`src/rtl/imem_loader.sv`:
```
// Serial instruction-memory loader: assembles big-endian bytes into 32-bit words
// and writes them to consecutive word-aligned addresses, one write per word.
module imem_loader #(
    parameter int n         = 32,
    parameter int MAX_WORDS = 1024
) (
    input  logic         clk,
    input  logic         rst,
    input  logic         start,
    input  logic [n-1:0] base_addr,
    input  logic [10:0]  word_count,
    input  logic [7:0]   byte_in,
    input  logic         byte_valid,
    output logic         byte_ready,
    output logic         wr_en,
    output logic [n-1:0] wr_addr,
    output logic [n-1:0] wr_data,
    output logic         busy,
    output logic         done,
    output logic [1:0]   state_dbg
);

    typedef enum logic [1:0] {
        IDLE  = 2'd0,
        RECV  = 2'd1,
        WRITE = 2'd2,
        DONE  = 2'd3
    } state_t;

    localparam logic [10:0] MAX_WC = 11'(MAX_WORDS);

    state_t       state;
    state_t       state_nxt;
    logic [n-1:0] ptr;
    logic [23:0]  sr;
    logic [n-1:0] wr_data_q;
    logic [1:0]   byte_cnt;
    logic [10:0]  words_done;
    logic [10:0]  count_lat;
    logic [10:0]  wc_clamped;
    logic         accept;
    logic         last_word;

    // Byte handshake: a byte transfers on a rising edge where byte_valid and
    // byte_ready are both high; byte_ready depends on state only, never on byte_valid.
    assign accept     = byte_valid && (state == RECV);
    assign wc_clamped = (word_count > MAX_WC) ? MAX_WC : word_count;
    assign last_word  = ((words_done + 11'd1) == count_lat);

    // State register
    always_ff @(posedge clk) begin
        if (rst) begin
            state <= IDLE;
        end else begin
            state <= state_nxt;
        end
    end

    // Next-state logic
    always_comb begin
        state_nxt = state;
        case (state)
            IDLE: begin
                if (start) begin
                    state_nxt = (word_count == 11'd0) ? DONE : RECV;
                end
            end
            RECV: begin
                if (accept && (byte_cnt == 2'd3)) begin
                    state_nxt = WRITE;
                end
            end
            WRITE: begin
                state_nxt = last_word ? DONE : RECV;
            end
            DONE: begin
                state_nxt = IDLE;
            end
            default: begin
                state_nxt = IDLE;
            end
        endcase
    end

    // Datapath: pointer, counters and byte assembly
    always_ff @(posedge clk) begin
        if (rst) begin
            ptr        <= '0;
            sr         <= '0;
            wr_data_q  <= '0;
            byte_cnt   <= '0;
            words_done <= '0;
            count_lat  <= '0;
        end else begin
            case (state)
                IDLE: begin
                    if (start && (word_count != 11'd0)) begin
                        ptr        <= base_addr & ~n'(3);
                        count_lat  <= wc_clamped;
                        byte_cnt   <= '0;
                        words_done <= '0;
                    end
                end
                RECV: begin
                    if (accept) begin
                        sr       <= {sr[15:0], byte_in};
                        byte_cnt <= byte_cnt + 2'd1;
                        // The fourth byte completes the word; capture it for the write cycle.
                        if (byte_cnt == 2'd3) begin
                            wr_data_q <= {sr, byte_in};
                        end
                    end
                end
                WRITE: begin
                    ptr        <= ptr + n'(4);
                    words_done <= words_done + 11'd1;
                    byte_cnt   <= '0;
                end
                default: begin
                end
            endcase
        end
    end

    // Output decode
    always_comb begin
        byte_ready = 1'b0;
        wr_en      = 1'b0;
        busy       = 1'b1;
        done       = 1'b0;
        case (state)
            IDLE:    busy       = 1'b0;
            RECV:    byte_ready = 1'b1;
            WRITE:   wr_en      = 1'b1;
            DONE:    done       = 1'b1;
            default: busy       = 1'b0;
        endcase
    end

    assign wr_addr   = ptr;
    assign wr_data   = wr_data_q;
    assign state_dbg = state;

endmodule

```
`config.mk`:
```
export PLATFORM = ihp-sg13g2
export DESIGN_NAME = imem_loader
export DESIGN_NICKNAME = d
export VERILOG_FILES = /design/src/rtl/imem_loader.sv
export SDC_FILE = /design/constraint.sdc
export NUM_CORES = 1
export LEC_CHECK = 0
export BUFFER_PORTS_ARGS = -buffer_cell sg13g2_buf_2
export CAP_MARGIN = 20
export CORE_MARGIN = 30
export CORE_UTILIZATION = 35
export CTS_BUF_LIST = sg13g2_buf_4 sg13g2_buf_8
export DETAILED_ROUTE_END_ITERATION = 10
export PLACE_DENSITY_LB_ADDON = 0.15
export SETUP_SLACK_MARGIN = 0.15
export SYNTH_ARGS = -nofsm -noshare
export SYNTH_HDL_FRONTEND = slang
export SYNTH_SLANG_ARGS = --single-unit
```
`constraint.sdc`:
```
create_clock -name clk -period 1.67 [get_ports clk]
set_input_delay 0.167 -clock clk [delete_from_list [all_inputs] [get_ports clk]]
set_output_delay 0.167 -clock clk [all_outputs]
set_load 0.02 [all_outputs]
```
`ihp-sg13g2_excerpts/config.mk`:
```
# Excerpt of ihp-sg13g2/config.mk
# A value set with ?= is a default, which the design's own settings replace.
export DONT_USE_CELLS += \
sg13g2_lgcp_1 \
sg13g2_sighold \
sg13g2_slgcp_1 \
sg13g2_dfrbp_2
export CORE_MARGIN ?= 17.5
export PLACE_DENSITY ?= 0.65
export MIN_ROUTING_LAYER    ?= Metal2
export MAX_ROUTING_LAYER    ?= Metal5
```
`ihp-sg13g2_excerpts/tech.lef`:
```
# Excerpt of ihp-sg13g2/lef/sg13g2_tech.lef
LAYER Metal2
  TYPE ROUTING ;
  DIRECTION VERTICAL ;
  PITCH 0.48 ;
  WIDTH 0.20 ;
END Metal2
LAYER Metal3
  TYPE ROUTING ;
  DIRECTION HORIZONTAL ;
  PITCH 0.42 ;
  WIDTH 0.20 ;
END Metal3
LAYER Metal4
  TYPE ROUTING ;
  DIRECTION VERTICAL ;
  PITCH 0.48 ;
  WIDTH 0.20 ;
END Metal4
LAYER Metal5
  TYPE ROUTING ;
  DIRECTION HORIZONTAL ;
  PITCH 0.42 ;
  WIDTH 0.20 ;
END Metal5
# Excerpt of ihp-sg13g2/lef/sg13g2_stdcell.lef
SITE CoreSite
  CLASS CORE ;
  SIZE 0.48 BY 3.78 ;
END CoreSite
```
`ihp-sg13g2_excerpts/setRC.tcl`:
```
# Excerpt of ihp-sg13g2/setRC.tcl
# kohm/um and pF/um, for estimates until the routed wires are extracted.
set_layer_rc -layer Metal2 -resistance 2.53519E-03 -capacitance 1.69121E-04
set_layer_rc -layer Metal3 -resistance 1.54329E-03 -capacitance 1.82832E-04
set_layer_rc -layer Metal4 -resistance 6.31424E-04 -capacitance 1.66454E-04
set_layer_rc -layer Metal5 -resistance 6.84051E-04 -capacitance 8.57431E-05
set_wire_rc -signal -resistance 2.07259E-03 -capacitance 1.73072E-04
set_wire_rc -clock -resistance 2.48603E-03 -capacitance 1.44812E-04
```
`ihp-sg13g2_excerpts/cells.lib`:
```
/* Parts of the Liberty data used for synthesis and timing (excerpt, values as in the source). It
   holds, for a selection of cell families, the type with the most total area after synthesis of the
   first run. Some cells of the worst setup path after synthesis of the first run are included. Some
   of that path's arcs have their delay table, in full. Of an arc's conditions, only those that set
   its delay on the path are kept. Everything else is left out. */
/* ihp-sg13g2/lib/sg13g2_stdcell_typ_1p20V_25C.lib */
library (sg13g2_stdcell_typ_1p20V_25C) {
  delay_model : table_lookup;
  capacitive_load_unit (1,pf);
  leakage_power_unit : "1pW";
  time_unit : "1ns";
  voltage_unit : "1V";
  input_threshold_pct_fall : 50;
  input_threshold_pct_rise : 50;
  nom_temperature : 25;
  nom_voltage : 1.2;
  output_threshold_pct_fall : 50;
  output_threshold_pct_rise : 50;
  slew_lower_threshold_pct_fall : 20;
  slew_lower_threshold_pct_rise : 20;
  slew_upper_threshold_pct_fall : 80;
  slew_upper_threshold_pct_rise : 80;
  operating_conditions (sg13g2_stdcell_typ_1p20V_25C) {
    process : 1;
    temperature : 25;
    voltage : 1.2;
  }
  lu_table_template (TIMING_DELAY_7x7ds1) {
    variable_1 : input_net_transition;
    variable_2 : total_output_net_capacitance;
  }
  cell (sg13g2_a21oi_1) {
    area : 9.072;
    cell_leakage_power : 114.477;
    pin (Y) {
      direction : "output";
      function : "!((A1*A2)+B1)";
      max_capacitance : 0.3;
    }
    pin (A1) {
      direction : "input";
      capacitance : 0.00301392;
    }
    pin (A2) {
      direction : "input";
      capacitance : 0.00304949;
    }
    pin (B1) {
      direction : "input";
      capacitance : 0.00287829;
    }
  }
  cell (sg13g2_a221oi_1) {
    area : 14.5152;
    pin (Y) {
      direction : "output";
      function : "!((A1*A2)+(B1*B2)+C1)";
      max_capacitance : 0.3;
      timing () {
        related_pin : "B1";
        timing_sense : negative_unate;
        timing_type : combinational;
        when : "(A1 * !A2 * B2 * !C1)";
        cell_rise (TIMING_DELAY_7x7ds1) {
          index_1 ("0.0186, 0.0966, 0.174, 0.3294, 0.6408, 1.263, 2.5074");
          index_2 ("0.001, 0.0234, 0.039, 0.0648, 0.108, 0.18, 0.3");
          values ( \
            "0.0954356, 0.296232, 0.433787, 0.660945, 1.04095, 1.67418, 2.72955", \
            "0.122105, 0.32595, 0.464102, 0.691878, 1.0722, 1.70558, 2.76193", \
            "0.141586, 0.351917, 0.490416, 0.718543, 1.0994, 1.73289, 2.78956", \
            "0.169938, 0.40228, 0.54362, 0.772564, 1.15366, 1.78748, 2.84372", \
            "0.207464, 0.48954, 0.64349, 0.881386, 1.26593, 1.90095, 2.95675", \
            "0.254606, 0.618826, 0.801697, 1.06937, 1.4767, 2.12261, 3.17955", \
            "0.323366, 0.80188, 1.03714, 1.36095, 1.83484, 2.5348, 3.6255" \
          );
        }
      }
    }
    pin (A1) {
      direction : "input";
      capacitance : 0.00296655;
    }
    pin (A2) {
      direction : "input";
      capacitance : 0.00300247;
    }
    pin (B1) {
      direction : "input";
      capacitance : 0.00292453;
    }
    pin (B2) {
      direction : "input";
      capacitance : 0.00302059;
    }
    pin (C1) {
      direction : "input";
      capacitance : 0.0028559;
    }
  }
  cell (sg13g2_dfrbpq_1) {
    area : 48.9888;
    cell_leakage_power : 510.516;
    pin (Q) {
      direction : "output";
      function : "IQ";
      max_capacitance : 0.3;
    }
    pin (CLK) {
      direction : "input";
      capacitance : 0.00276968;
    }
    pin (D) {
      direction : "input";
      capacitance : 0.00141962;
    }
    pin (RESET_B) {
      direction : "input";
      capacitance : 0.00508666;
    }
    ff (IQ,IQN) {
      clear : "RESET_B'";
      clocked_on : "CLK";
      next_state : "D";
    }
  }
  cell (sg13g2_nand2_1) {
    area : 7.2576;
    cell_leakage_power : 81.2456;
    pin (Y) {
      direction : "output";
      function : "!(A*B)";
      max_capacitance : 0.3;
    }
    pin (A) {
      direction : "input";
      capacitance : 0.00288593;
    }
    pin (B) {
      direction : "input";
      capacitance : 0.00297812;
    }
  }
  cell (sg13g2_xor2_1) {
    area : 14.5152;
    pin (X) {
      direction : "output";
      function : "(A^B)";
      max_capacitance : 0.3;
      timing () {
        related_pin : "B";
        timing_sense : positive_unate;
        timing_type : combinational;
        when : "!A";
        cell_fall (TIMING_DELAY_7x7ds1) {
          index_1 ("0.0186, 0.0966, 0.174, 0.3294, 0.6408, 1.263, 2.5074");
          index_2 ("0.001, 0.0234, 0.039, 0.0648, 0.108, 0.18, 0.3");
          values ( \
            "0.0809645, 0.141876, 0.177067, 0.234528, 0.330408, 0.490294, 0.756544", \
            "0.112178, 0.174534, 0.210026, 0.267472, 0.363279, 0.522967, 0.78912", \
            "0.133433, 0.197358, 0.233275, 0.290774, 0.386687, 0.546587, 0.812502", \
            "0.163567, 0.230612, 0.266597, 0.324382, 0.420676, 0.5805, 0.846538", \
            "0.203263, 0.277128, 0.313833, 0.37142, 0.467291, 0.6271, 0.893498", \
            "0.253888, 0.337879, 0.376417, 0.43392, 0.530161, 0.689753, 0.955462", \
            "0.313236, 0.417072, 0.460775, 0.52154, 0.618794, 0.779204, 1.04564" \
          );
        }
      }
    }
    pin (A) {
      direction : "input";
      capacitance : 0.00574527;
    }
    pin (B) {
      direction : "input";
      capacitance : 0.00513561;
    }
  }
}
```
Cells and area after synthesis of the first run, for the excerpt's cell types --
Cells by type:
- dfrbpq_1 | count 112, area of all instances 5486.7 um^2
- nand2_1 | count 149, area of all instances 1081.4 um^2
- a21oi_1 | count 89, area of all instances 807.4 um^2
- a221oi_1 | count 18, area of all instances 261.3 um^2
- xor2_1 | count 9, area of all instances 130.6 um^2
- other types (30) | count 309, area of all instances 3011.6 um^2
- total | count 686, area of all instances 10779.0 um^2

Slew, load and delay along the worst setup path after synthesis of the first run --
Ideal clock, no wire load.
Launch: path type reg-to-reg, launch clock arrival 0.0000 ns
Arcs:
- dfrbpq_1 | arc CLK->Q, transitions rise->rise, slew at the input 0.0000 ns, load capacitance 0.0293 pF, cell delay 0.2289 ns, output arrival 0.2289 ns
- and4_1 | arc D->X, transitions rise->rise, slew at the input 0.1268 ns, load capacitance 0.0087 pF, cell delay 0.2044 ns, output arrival 0.4333 ns
- buf_8 | arc A->X, transitions rise->rise, slew at the input 0.0625 ns, load capacitance 0.0175 pF, cell delay 0.0837 ns, output arrival 0.5170 ns
- nand3_1 | arc C->Y, transitions rise->fall, slew at the input 0.0244 ns, load capacitance 0.0036 pF, cell delay 0.0745 ns, output arrival 0.5914 ns
- buf_4 | arc A->X, transitions fall->fall, slew at the input 0.0699 ns, load capacitance 0.0253 pF, cell delay 0.1040 ns, output arrival 0.6955 ns
- nor4_2 | arc A->Y, transitions fall->rise, slew at the input 0.0355 ns, load capacitance 0.0278 pF, cell delay 0.2778 ns, output arrival 0.9732 ns
- nand4_1 | arc D->Y, transitions rise->fall, slew at the input 0.2957 ns, load capacitance 0.0079 pF, cell delay 0.2080 ns, output arrival 1.1812 ns
- xor2_1 | arc B->X, transitions fall->fall, slew at the input 0.1392 ns, load capacitance 0.0029 pF, cell delay 0.1294 ns, output arrival 1.3105 ns
- a221oi_1 | arc B1->Y, transitions fall->rise, slew at the input 0.0596 ns, load capacitance 0.0014 pF, cell delay 0.1131 ns, output arrival 1.4237 ns
At the end point: arrival time 1.4237 ns, required time 1.5320 ns, path slack 0.1083 ns

==> results of run 1 <==
-- metrics by stage --
step                total power, mW  setup slack (ps)  utilization [%]  area (sq um)
floorplan                     4.034             156.3                -         11590
global placement              4.208             119.7            41.67         12700
detailed placement            4.206             132.2            41.67         12700
CTS                           5.612             153.4            43.00         13100
global route                  5.752             112.7            43.13         13140
finish                        5.560             235.8            43.13         13140
-- Yosys cell counts (5+ instances only) --
cell type	instances
and2_1	14
nand2_1	149
nor2b_1	5
dfrbpq_1	112
nand4_1	8
nand3b_1	15
nand3_1	17
o21ai_1	50
a21oi_1	89
a221oi_1	18
xnor2_1	11
a22oi_1	9
buf_8	8
inv_1	14
and4_1	5
and3_1	6
nor2_1	40
buf_2	6
nor4_1	6
buf_1	45
xor2_1	9
a21o_1	7
nor3_1	27
-- routing by layer --
metal / GRT usage, % / share of wire [%]
Metal5: 0 / 0
Metal4: 0.07109 / 1.5
Metal2: 13.55 / 49
Metal3: 10.90 / 49
-- layout make-up --
cell class              instances  area (sq um)  area share (%)
repair buffers                204          1729           13.16
inverters                      15         87.09          0.6628
multi-input cells             496          4609           35.07
flip-flops and latches        112          5487           41.76
clock buffers                  17         401.0           3.052
tie cells                     114         827.4           6.297
-- what timing repair did --
action / CTS / global route
setup endpoints to repair: 1 / 12
setup buffers: 0 / 2
gates cloned: 0 / 0
hold buffers: 0 / 0
gates resized for setup: 1 / 7
-- worst paths after layout --
check / from / endpoint / slack (ps) / depth (start not counted)
worst min-delay path: byte_in[0] / sr[0]$_SDFFE_PP0P_ / 110 / 3
worst max-delay path: wr_addr[24]$_SDFFE_PP0P_ / wr_addr[31]$_SDFFE_PP0P_ / 240 / 6
worst max register to register: wr_addr[24]$_SDFFE_PP0P_ / wr_addr[31]$_SDFFE_PP0P_ / 240 / 6
worst min register to register: wr_data[9]$_SDFFE_PP0P_ / wr_data[9]$_SDFFE_PP0P_ / 300 / 2
-- state kept, by name, indices dropped and copies added (netlist names) --
| signal | cells |
|---|---|
| wr_data | 32 |
| words_done | 11 |
| sr | 24 |
| wr_addr | 30 |
| state_dbg | 2 |
| count_lat | 11 |
| byte_cnt | 2 |
-- cells by family after synthesis --
kind of cell	Yosys count
simple gates	300
compound gates	173
flops	112
buf+inv	76
xor+xnor	20
mux	3
other cells	2
-- worst max-delay path: cells and delay by family, from the launching register on --
kind / cells / cell delay, ps
compound gates: 1 / 130
xor+xnor: 1 / 150
flops: 1 / 220
simple gates: 4 / 800
-- report_power, final --
part | internal, mW | switching (mW)
logic | 0.150 | 0.246
clock network | 0.743 | 0.648
registers | 3.72 | 0.0525
==> key figures, run 1 <==
Detailed routing
  – Metal4 wire length: between 300 and 400 microns
  – Via Count: 5245
  – Drt first pass iters: 4
  – Wire length on Metal2: 12.32 mm
  – Routed length per instance: ~26 microns
  – Final wirelength: approximately 25 mm
  – Vias per cell: 5.475
  – 1st-iter DRT viols: 197
  – # DRC: 0
  – Metal3 WL post-DR: 12.40 mm
  – Post-DRT Antenna Nets: 0

Yosys
  – Mux cell area share after synthesis: 0.5218%
  – Post-synthesis sequential area ratio: 50.90%
  – Simple-gate share of the synthesized area: 23.57%
  – Syn Std Cell Area: 10780 sq um
  – Synth top area share: approximately 50%
  – Syn Area/Cell: approximately 16 sq um
  – XOR/XNOR share of the synthesized area: 2.693%
  – Post-Syn Instances: approximately 700
  – Largest family of logic cells by synthesized area: simple AND/OR/NAND/NOR gates
  – Distinct cell type count after synthesis: 35
  – Syn. warnings: 1
  – Most used DFF post-synth: dfrbpq_1
  – Top post-synthesis cells by area: dfrbpq_1 (51%), nand2_1 (10%), a21oi_1 (7.5%), o21ai_1 (4.2%), buf_1 (3.0%)
  – Post-synthesis compound-gate area fraction: between 15 and 20%
  – FF+latch count, synth: 112
  – Post-synth top area cell: dfrbpq_1

Power and ir drop
  – P per Cell Area: roughly 420 nW/um^2
  – Worst vdd rail ir drop: 3660 uV
  – Lkg Pwr: about 1100 nW

STA
  – Final hold slack: 106.8 ps
  – Fmax: 697.3 MHz
  – Post-layout min period: approximately 1400 ps
  – Setup_tns: 0 ps
  – Worst relative slew slack: between 90% and 100%
  – Pins Over Slew Limit: 0
  – Max-fanout violation count: 1
  – Final Skew: 4.327 ps
  – Hold Vio Cnt, Final: 0
  – Final critical-path share of the clock period: 85.88%
  – Worst slew pin tran: approximately 250 ps
  – Unrepaired setup endpoints after global routing: yes
  – Final setup violating endpoints: 0

Worst setup path
  – Crit Path Class: reg -> reg
  – CP max stage delay: 260 ps
  – Worst Path Required: 1770 ps
  – Crit path cell chain: and4_1 -> nand3_1 -> nor3_1 -> nand4_1 -> xor2_1 -> a221oi_1
  – Arrival @ worst endpoint: 1540 ps
  – CP Max Fanout: 4
  – CP startpoint kind: flip-flop
  – Worst Setup End Kind: flip-flop
  – CP max-delay cell: nand4_1

Clock network
  – CTS sink count: ~110
  – CTS tree: built
  – CTS Root Cell: buf_8
  – H-Tree Depth: 4
  – Clk Latency, worst-skew pair: 240 ps
  – Total CTS buffers: 17
  – Worst-path clk slew: 40 ps
  – Max Buffers Root-to-Sink: 2

Floorplan
  – Core Box Area: 30460 sq um
  – Die H: 235.5 microns
  – Initial Util: between 30% and 40%
  – Die width: 235.5 microns
  – Tap Count: 0
  – Die area: 55460 sq um
  – # IOs: 125
  – FP Rows: 46

Run status
  – Status: finished, violations left
  – Violated checks: max-fanout violations

Cells and area
  – Final instance count without filler cells: approximately 960
  – Share of cells above drive strength 1: roughly 16%
  – Commonest cells after routing, fill and taps aside: nand2_1 (149), buf_2 (129), dfrbpq_1 (112), tiehi (112), a21oi_1 (89)
  – Most common cell after layout, fill and taps aside: nand2_1
  – Nets: 1015
  – Number of fill cells: between 1500 and 2000
  – N_diodes: 0
  – Synth-to-layout area growth: 21.90%

Place
  – Inst Count DP: 939
  – I/O Buffers: 120
  – Hpwl dp: 20.28 mm
  – GP Congestion: 0.5430

GRT
  – First-pass GRT wire length: 37.94 mm
  – Largest net degree at the start of global routing: 17
  – GR Overflow Total: 0
  – Overall Global Routing Usage: 6.072%
  – Vias in the first global route: 5676
  – Initial antenna violation count: 0

Flow run
  – MaxCap Viol Count: 0

Min path
  – Hold Path Class: in -> reg
Note: power is estimated with default switching activity, not from simulation.
==> inputs of run 2 (changes only) <==
--- a/config.mk
+++ b/config.mk
@@ -6,7 +6,7 @@
 export NUM_CORES = 1
 export LEC_CHECK = 0
 export BUFFER_PORTS_ARGS = -buffer_cell sg13g2_buf_2
-export CAP_MARGIN = 20
+export CAP_MARGIN = 10
 export CORE_MARGIN = 30
 export CORE_UTILIZATION = 35
 export CTS_BUF_LIST = sg13g2_buf_4 sg13g2_buf_8
==> constraint.sdc (replaced) <==
create_clock -name clk -period 1.67 [get_ports clk]
set_input_delay 0.2505 -clock clk [delete_from_list [all_inputs] [get_ports clk]]
set_output_delay 0.2505 -clock clk [all_outputs]
set_load 0.02 [all_outputs]
==> run 2 against run 1 <==
Effect of this change: the run still ends with max-fanout violations unresolved; via count up 0.44%; first-iteration DRC count up 2.5%; die area did not move; sequential share of layout area fell by 0.096 points; core utilization is 0.11 points higher; largest cell class unchanged.
==> key figures, run 2 (synthesis results as in run 1) <==
Detailed routing
  – Metal3 WL post-DR: 12.34 mm (was 12.40 mm)
  – Final wirelength: 25.24 mm (was 25.09 mm)
  – 1st-iter DRT viols: 202 (was 197)
  – Wire length on Metal2: 12.32 mm (about the same)
  – Post-DRT Antenna Nets: 0 (unchanged)
  – Via Count: 5268 (was 5245)
  – Vias per cell: 5.510 (was 5.475)
  – Metal4 wire length: 580 microns (was 376 microns)
  – Drt first pass iters: 4 (unchanged)
  – # DRC: 0 (unchanged)
  – Routed length per instance: 26.40 microns (was 26.19 microns)

GRT
  – Largest net degree at the start of global routing: 17 (unchanged)
  – Vias in the first global route: 5551 (was 5676)
  – GR Overflow Total: 0 (unchanged)
  – Metal4 Resource Use GR: 0.04739% (was 0.07109%)
  – Overall Global Routing Usage: 6.023% (was 6.072%)
  – GR peak layer: Metal2 (unchanged)
  – Initial antenna violation count: 0 (unchanged)
  – Metal2 GRT Util: 13.71% (was 13.55%)
  – First-pass GRT wire length: 37.60 mm (was 37.94 mm)
  – Metal3 GRT Util: 10.62% (was 10.90%)

Clock network
  – H-Tree Depth: 4 (unchanged)
  – CTS tree: built (unchanged)
  – Worst-path clk slew: 40 ps (about the same)
  – Total CTS buffers: 17 (unchanged)
  – CTS Root Cell: buf_8 (unchanged)
  – Max Buffers Root-to-Sink: 2 (unchanged)
  – CTS sink count: 112 (unchanged)
  – Clk Latency, worst-skew pair: 240 ps (about the same)

Worst setup path
  – Arrival @ worst endpoint: 1530 ps (was 1540 ps)
  – R2R Path End: wr_addr[28]$_SDFFE_PP0P_ (was wr_addr[31]$_SDFFE_PP0P_)
  – Worst Path Required: 1770 ps (about the same)
  – Worst Setup End Kind: flip-flop (unchanged)
  – Reg2reg start: wr_addr[16]$_SDFFE_PP0P_ (was wr_addr[24]$_SDFFE_PP0P_)
  – CP Max Fanout: 5 (was 4)
  – R2R depth: 6 (unchanged)
  – Crit Path Class: reg -> reg (unchanged)
  – R2R Setup Slk: 240 ps (about the same)
  – CP startpoint kind: flip-flop (unchanged)

Floorplan
  – Die width: 235.5 microns (unchanged)
  – Die H: 235.5 microns (unchanged)
  – # IOs: 125 (unchanged)
  – Die area: 55460 sq um (unchanged)
  – Initial Util: 35.38% (unchanged)
  – Core Box Area: 30460 sq um (unchanged)
  – Tap Count: 0 (unchanged)
  – FP Rows: 46 (unchanged)

STA
  – Unrepaired setup endpoints after global routing: yes (unchanged)
  – Fmax: 699.0 MHz (was 697.3 MHz)
  – Post-layout min period: 1431 ps (was 1434 ps)
  – Final hold slack: 190.7 ps (was 106.8 ps)
  – Final setup violating endpoints: 0 (unchanged)
  – Worst relative slew slack: 91.02% (was 90.08%)
  – Hold Vio Cnt, Final: 0 (unchanged)
  – Final critical-path share of the clock period: 85.67% (was 85.88%)
  – Final Skew: 4.315 ps (was 4.327 ps)
  – Setup_tns: 0 ps (unchanged)
  – Max-fanout violation count: 1 (unchanged)
  – Worst slew pin tran: 225.2 ps (was 248.7 ps)
  – Pins Over Slew Limit: 0 (unchanged)

Min path
  – Hold path depth: 3 (unchanged)
  – Hold Path Sink: wr_data[6]$_SDFFE_PP0P_ (was sr[0]$_SDFFE_PP0P_)
  – Hold Path Class: in -> reg (unchanged)
  – Hold_sp: byte_in[6] (was byte_in[0])

Cells and area
  – Commonest cells after routing, fill and taps aside: nand2_1 (148), buf_2 (133), tiehi (112) (was nand2_1 (149), buf_2 (129), dfrbpq_1 (112), tiehi (112), a21oi_1 (89))
  – Max reg flops: 32 (unchanged)
  – Synth-to-layout area growth: 22.22% (was 21.90%)
  – Share of cells above drive strength 1: 17.36% (was 16.18%)
  – N_diodes: 0 (unchanged)
  – Nets: 1013 (was 1015)
  – Most common cell after layout, fill and taps aside: nand2_1 (unchanged)
  – Final instance count without filler cells: 956 (was 958)
  – Fin util: 43.25% (was 43.13%)

Run status
  – Status: finished, violations left (unchanged)
  – Violated checks: max-fanout violations (unchanged)

Place
  – I/O Buffers: 120 (unchanged)
  – Inst Count DP: 936 (was 939)
  – Hpwl dp: 20.31 mm (was 20.28 mm)
  – GP Congestion: 0.5442 (was 0.5430)

Power and ir drop
  – Lkg Pwr: 1117 nW (was 1115 nW)
  – Worst vdd rail ir drop: 15590 uV (was 3660 uV)
  – P per Cell Area: 422.4 nW/um^2 (was 423.1 nW/um^2)
  – Total power: 5.565 mW (was 5.560 mW)

Flow run
  – MaxCap Viol Count: 0 (unchanged)
-- run 2: changes by cell type in the layout (fill, tap and decap cells not counted), sizes merged --
cell / change
buf: -2
-- run 2: report_power, final --
part | total [mW] | internal, mW | switching (mW)
sequential | 3.77 | 3.72 | 0.0497
clock | 1.39 | 0.743 | 0.650
combinational | 0.400 | 0.153 | 0.248
total | 5.56 | 4.62 | 0.948
-- run 2: routing by layer --
layer	vias to the layer above	share of wire, %
Metal1	2877	-
Metal2	2330	49
Metal3	61	49
Metal4	0	2.3
Metal5	-	0
-- run 2: how the worst max path moves through the flow --
| stage | start | endpoint | slack [ps] | cells after the start |
|---|---|---|---|---|
| CTS | wr_addr[16]$_SDFFE_PP0P_ | wr_addr[28]$_SDFFE_PP0P_ | 150 | 6 |
| floorplan | wr_addr[5]$_SDFFE_PP0P_ | wr_addr[31]$_SDFFE_PP0P_ | 160 | 8 |
| global route | wr_addr[5]$_SDFFE_PP0P_ | wr_addr[22]$_SDFFE_PP0P_ | 140 | 7 |
| finish | wr_addr[16]$_SDFFE_PP0P_ | wr_addr[28]$_SDFFE_PP0P_ | 240 | 6 |
| global placement | word_count[10] | count_lat[4]$_SDFFE_PP0P_ | 110 | 8 |
| detailed placement | word_count[10] | wr_addr[22]$_SDFFE_PP0P_ | 60 | 8 |
-- run 2: layout make-up --
type | count | area, sq um
fill | 1964 | 17290
clock buffer | 17 | 401.0
tie | 114 | 827.4
sequential | 112 | 5489
inverter | 15 | 85.28
multi-input combinational | 496 | 4618
timing repair buffer | 202 | 1755
-- run 2: critical path, stage by stage (launching register included) --
cell	delay (ps)
dfrbpq_1	250
nand3_1	240
nor4_2	260
nor2b_1	170
and2_1	150
o21ai_1	70
a221oi_1	150
-- run 2: repair_timing --
item | in CTS | in global routing
setup buffers | 0 | 3
pin swaps | 0 | 2
gates resized for setup | 1 | 10
hold buffers | 0 | 0
endpoints found under the setup margin | 3 | 51
-- run 2: metrics by stage --
stage,worst slack [ps],cell area [sq um]
6_report,239.3,13170
3_3_place_gp,106.3,12710
5_1_grt,137.2,13170
2_1_floorplan,156.3,11590
3_5_place_dp,58.22,12710
4_1_cts,154.7,13110
==> inputs of run 3 (changes only) <==
--- a/config.mk
+++ b/config.mk
@@ -11,7 +11,6 @@
 export CORE_UTILIZATION = 35
 export CTS_BUF_LIST = sg13g2_buf_4 sg13g2_buf_8
 export DETAILED_ROUTE_END_ITERATION = 10
-export PLACE_DENSITY_LB_ADDON = 0.15
 export SETUP_SLACK_MARGIN = 0.15
 export SYNTH_ARGS = -nofsm -noshare
 export SYNTH_HDL_FRONTEND = slang
==> constraint.sdc (replaced) <==
create_clock -name clk -period 1.45 [get_ports clk]
set_input_delay 0.2175 -clock clk [delete_from_list [all_inputs] [get_ports clk]]
set_output_delay 0.2175 -clock clk [all_outputs]
set_load 0.02 [all_outputs]
==> run 3 against run 2 <==
Effect of this change: the flow still finishes with violations (max-fanout violations); core utilization is 2.1 points higher; combinational power is 28% higher; non-clock buffer count up 47; worst setup slack got worse by 160 ps; via count is 3.8% higher; count of clock-buffer cells in the layout is the same; final area is 4.8% higher; largest cell class unchanged; largest power group unchanged; highest routed layer unchanged.
==> key figures, run 3 (synthesis results as in run 1) <==
Run status
  – Status: finished, violations left (unchanged)
  – Violated checks: max-fanout violations (unchanged)

Detailed routing
  – Via Count: 5469 (was 5268)
  – # DRC: 0 (unchanged)
  – Final wirelength: 25.06 mm (was 25.24 mm)
  – Drt first pass iters: 4 (unchanged)
  – 1st-iter DRT viols: 253 (was 202)
  – Routed length per instance: 24.62 microns (was 26.40 microns)
  – Post-DRT Antenna Nets: 0 (unchanged)
  – Vias per cell: 5.372 (was 5.510)

Worst setup path
  – CP Max Fanout: 7 (was 5)
  – Arrival @ worst endpoint: 1480 ps (was 1530 ps)
  – CP max stage delay: 200 ps (was 260 ps)
  – Crit path cell chain: and4_2 -> nand2_1 -> nor4_2 -> buf_2 -> buf_1 -> nand3_1 -> xnor2_1 -> a221oi_1 (was nand3_1 -> nor4_2 -> nor2b_1 -> and2_1 -> o21ai_1 -> a221oi_1)
  – Worst Path Buf+Inv: 2 (was 0)
  – Crit Path Class: reg -> reg (unchanged)
  – CP max-delay cell: dfrbpq_2 (was nor4_2)
  – CP startpoint kind: flip-flop (unchanged)
  – Cell count along the critical path: 8 (was 6)
  – R2R depth: 8 (was 6)
  – Worst Path Required: 1550 ps (was 1770 ps)
  – Delay-heaviest family, CP: simple AND/OR/NAND/NOR gates (unchanged)
  – Worst Setup End Kind: flip-flop (unchanged)

Power and ir drop
  – Comb power frac: 7.8% (was 7.2%)
  – Internal power: 5.380 mW (was 4.616 mW)
  – Net switching power: 1.148 mW (was 0.9477 mW)
  – P per Cell Area: 473.1 nW/um^2 (was 422.4 nW/um^2)
  – Lkg Pwr: 1093 nW (was 1117 nW)
  – Clock Power Share: 25.8% (was 25.1%)
  – Worst vdd rail ir drop: 25080 uV (was 15590 uV)
  – Switch share: 17.59% (was 17.03%)
  – Sequential share of power: 66.4% (was 67.7%)
  – Total power: 6.529 mW (was 5.565 mW)

GRT
  – First-pass GRT wire length: 37.96 mm (was 37.60 mm)
  – Overall Global Routing Usage: 6.033% (was 6.023%)
  – Initial antenna violation count: 0 (unchanged)
  – GR Overflow Total: 0 (unchanged)
  – Largest net degree at the start of global routing: 17 (unchanged)
  – Vias in the first global route: 5615 (was 5551)

Place
  – Hpwl dp: 20.06 mm (was 20.31 mm)
  – Area after DPL: 12950 sq um (was 12710 sq um)
  – Inst Count DP: 957 (was 936)
  – GP Congestion: 0.5308 (was 0.5442)
  – I/O Buffers: 120 (unchanged)

STA
  – Pins Over Slew Limit: 0 (unchanged)
  – Final Skew: 8.919 ps (was 4.315 ps)
  – Max-fanout violation count: 1 (unchanged)
  – Fmax: 728.7 MHz (was 699.0 MHz)
  – Hold Vio Cnt, Final: 0 (unchanged)
  – Unrepaired setup endpoints after global routing: yes (unchanged)
  – Setup_tns: 0 ps (unchanged)
  – Worst relative slew slack: 90.98% (was 91.02%)
  – Post-layout min period: 1372 ps (was 1431 ps)
  – Final setup violating endpoints: 0 (unchanged)
  – Final critical-path share of the clock period: 94.65% (was 85.67%)
  – Worst slew pin tran: 226.2 ps (was 225.2 ps)

Clock network
  – CTS Root Cell: buf_8 (unchanged)
  – Max Buffers Root-to-Sink: 2 (unchanged)
  – Worst-path clk slew: 40 ps (about the same)
  – H-Tree Depth: 4 (unchanged)
  – CTS sink count: 112 (unchanged)
  – Clk Latency, worst-skew pair: 240 ps (about the same)
  – CTS tree: built (unchanged)
  – Total CTS buffers: 17 (unchanged)

Floorplan
  – FP Rows: 46 (unchanged)
  – Core Box Area: 30460 sq um (unchanged)
  – Initial Util: 35.38% (unchanged)
  – # IOs: 125 (unchanged)
  – Die H: 235.5 microns (unchanged)
  – Die area: 55460 sq um (unchanged)
  – Die width: 235.5 microns (unchanged)
  – Tap Count: 0 (unchanged)

Cells and area
  – Max reg flops: 32 (unchanged)
  – Share of cells above drive strength 1: 19.84% (was 17.36%)
  – N_diodes: 0 (unchanged)
  – Commonest cells after routing, fill and taps aside: nand2_1 (149), buf_2 (133), tiehi (112) (was nand2_1 (148), buf_2 (133), tiehi (112))
  – Nets: 1060 (was 1013)
  – Fin util: 45.30% (was 43.25%)
  – Synth-to-layout area growth: 28.03% (was 22.22%)
  – Design area: 13800 sq um (was 13170 sq um)
  – Most common cell after layout, fill and taps aside: nand2_1 (unchanged)
  – Final instance count without filler cells: 1018 (was 956)

Flow run
  – MaxCap Viol Count: 0 (unchanged)

Min path
  – Hold path depth: 3 (unchanged)
  – Hold Path Class: in -> reg (unchanged)
## run 3: path summary, 6_finish.rpt
path | end | slack (ps) | start
setup / recovery | wr_addr[22]$_SDFFE_PP0P_ | 80 | wr_addr[14]$_SDFFE_PP0P_
setup reg to reg | wr_addr[22]$_SDFFE_PP0P_ | 80 | wr_addr[14]$_SDFFE_PP0P_
hold reg to reg | wr_data[30]$_SDFFE_PP0P_ | 300 | wr_data[30]$_SDFFE_PP0P_
hold / removal | wr_data[1]$_SDFFE_PP0P_ | 150 | byte_in[1]
## run 3: worst register-to-register path, stage delays in order, from the launching register on
cell      delay [ps]
dfrbpq_2         200
and4_2           200
nand2_1           80
nor4_2           190
buf_2            160
buf_1             90
nand3_1           90
xnor2_1          120
a221oi_1         110
## run 3: area by class of cell
| class | instances | area, sq um |
|---|---|---|
| Timing Repair Buffer | 249 | 2197 |
| Clock buffer | 17 | 401.0 |
| Multi-Input combinational cell | 496 | 4699 |
| Sequential cell | 112 | 5505 |
| Tie cell | 114 | 827.4 |
| Clock inverter | 15 | 81.65 |
| Fill cell | 1899 | 16660 |
| Inverter | 15 | 88.91 |
## run 3: per-layer routing
layer	wire length, microns	GRT usage, %	up-vias
Metal5	0	0	-
Metal4	337	0	0
Metal3	11490	10.08	56
Metal2	13240	14.49	2428
Metal1	-	-	2985
## run 3: per-stage QoR
step / hold slack [ps] / setup WS [ps]
floorplan: 273.3 / -18.92
finish: 154.9 / 77.62
CTS: 124.0 / 68.71
global placement: 286.1 / -12.08
global route: 113.9 / -0.7783
detailed placement: 289.7 / -31.55
## run 3: what timing repair did
action,4_1_cts,5_1_grt
hold buffers,0,0
endpoints found under the setup margin,39,51
pin swaps,13,21
endpoints found under the hold margin,0,0
gates resized for setup,7,32
setup buffers,9,20
## run 3: power by group through the flow
| stage | clock [mW] | combinational, mW | sequential [mW] |
|---|---|---|---|
| 3_5_place_dp | 0 | 0.492 | 4.38 |
| 3_3_place_gp | 0 | 0.490 | 4.38 |
| 2_1_floorplan | 0 | 0.242 | 4.41 |
| 5_1_grt | 1.85 | 0.568 | 4.34 |
| 4_1_cts | 1.75 | 0.502 | 4.33 |
| 6_report | 1.68 | 0.510 | 4.33 |
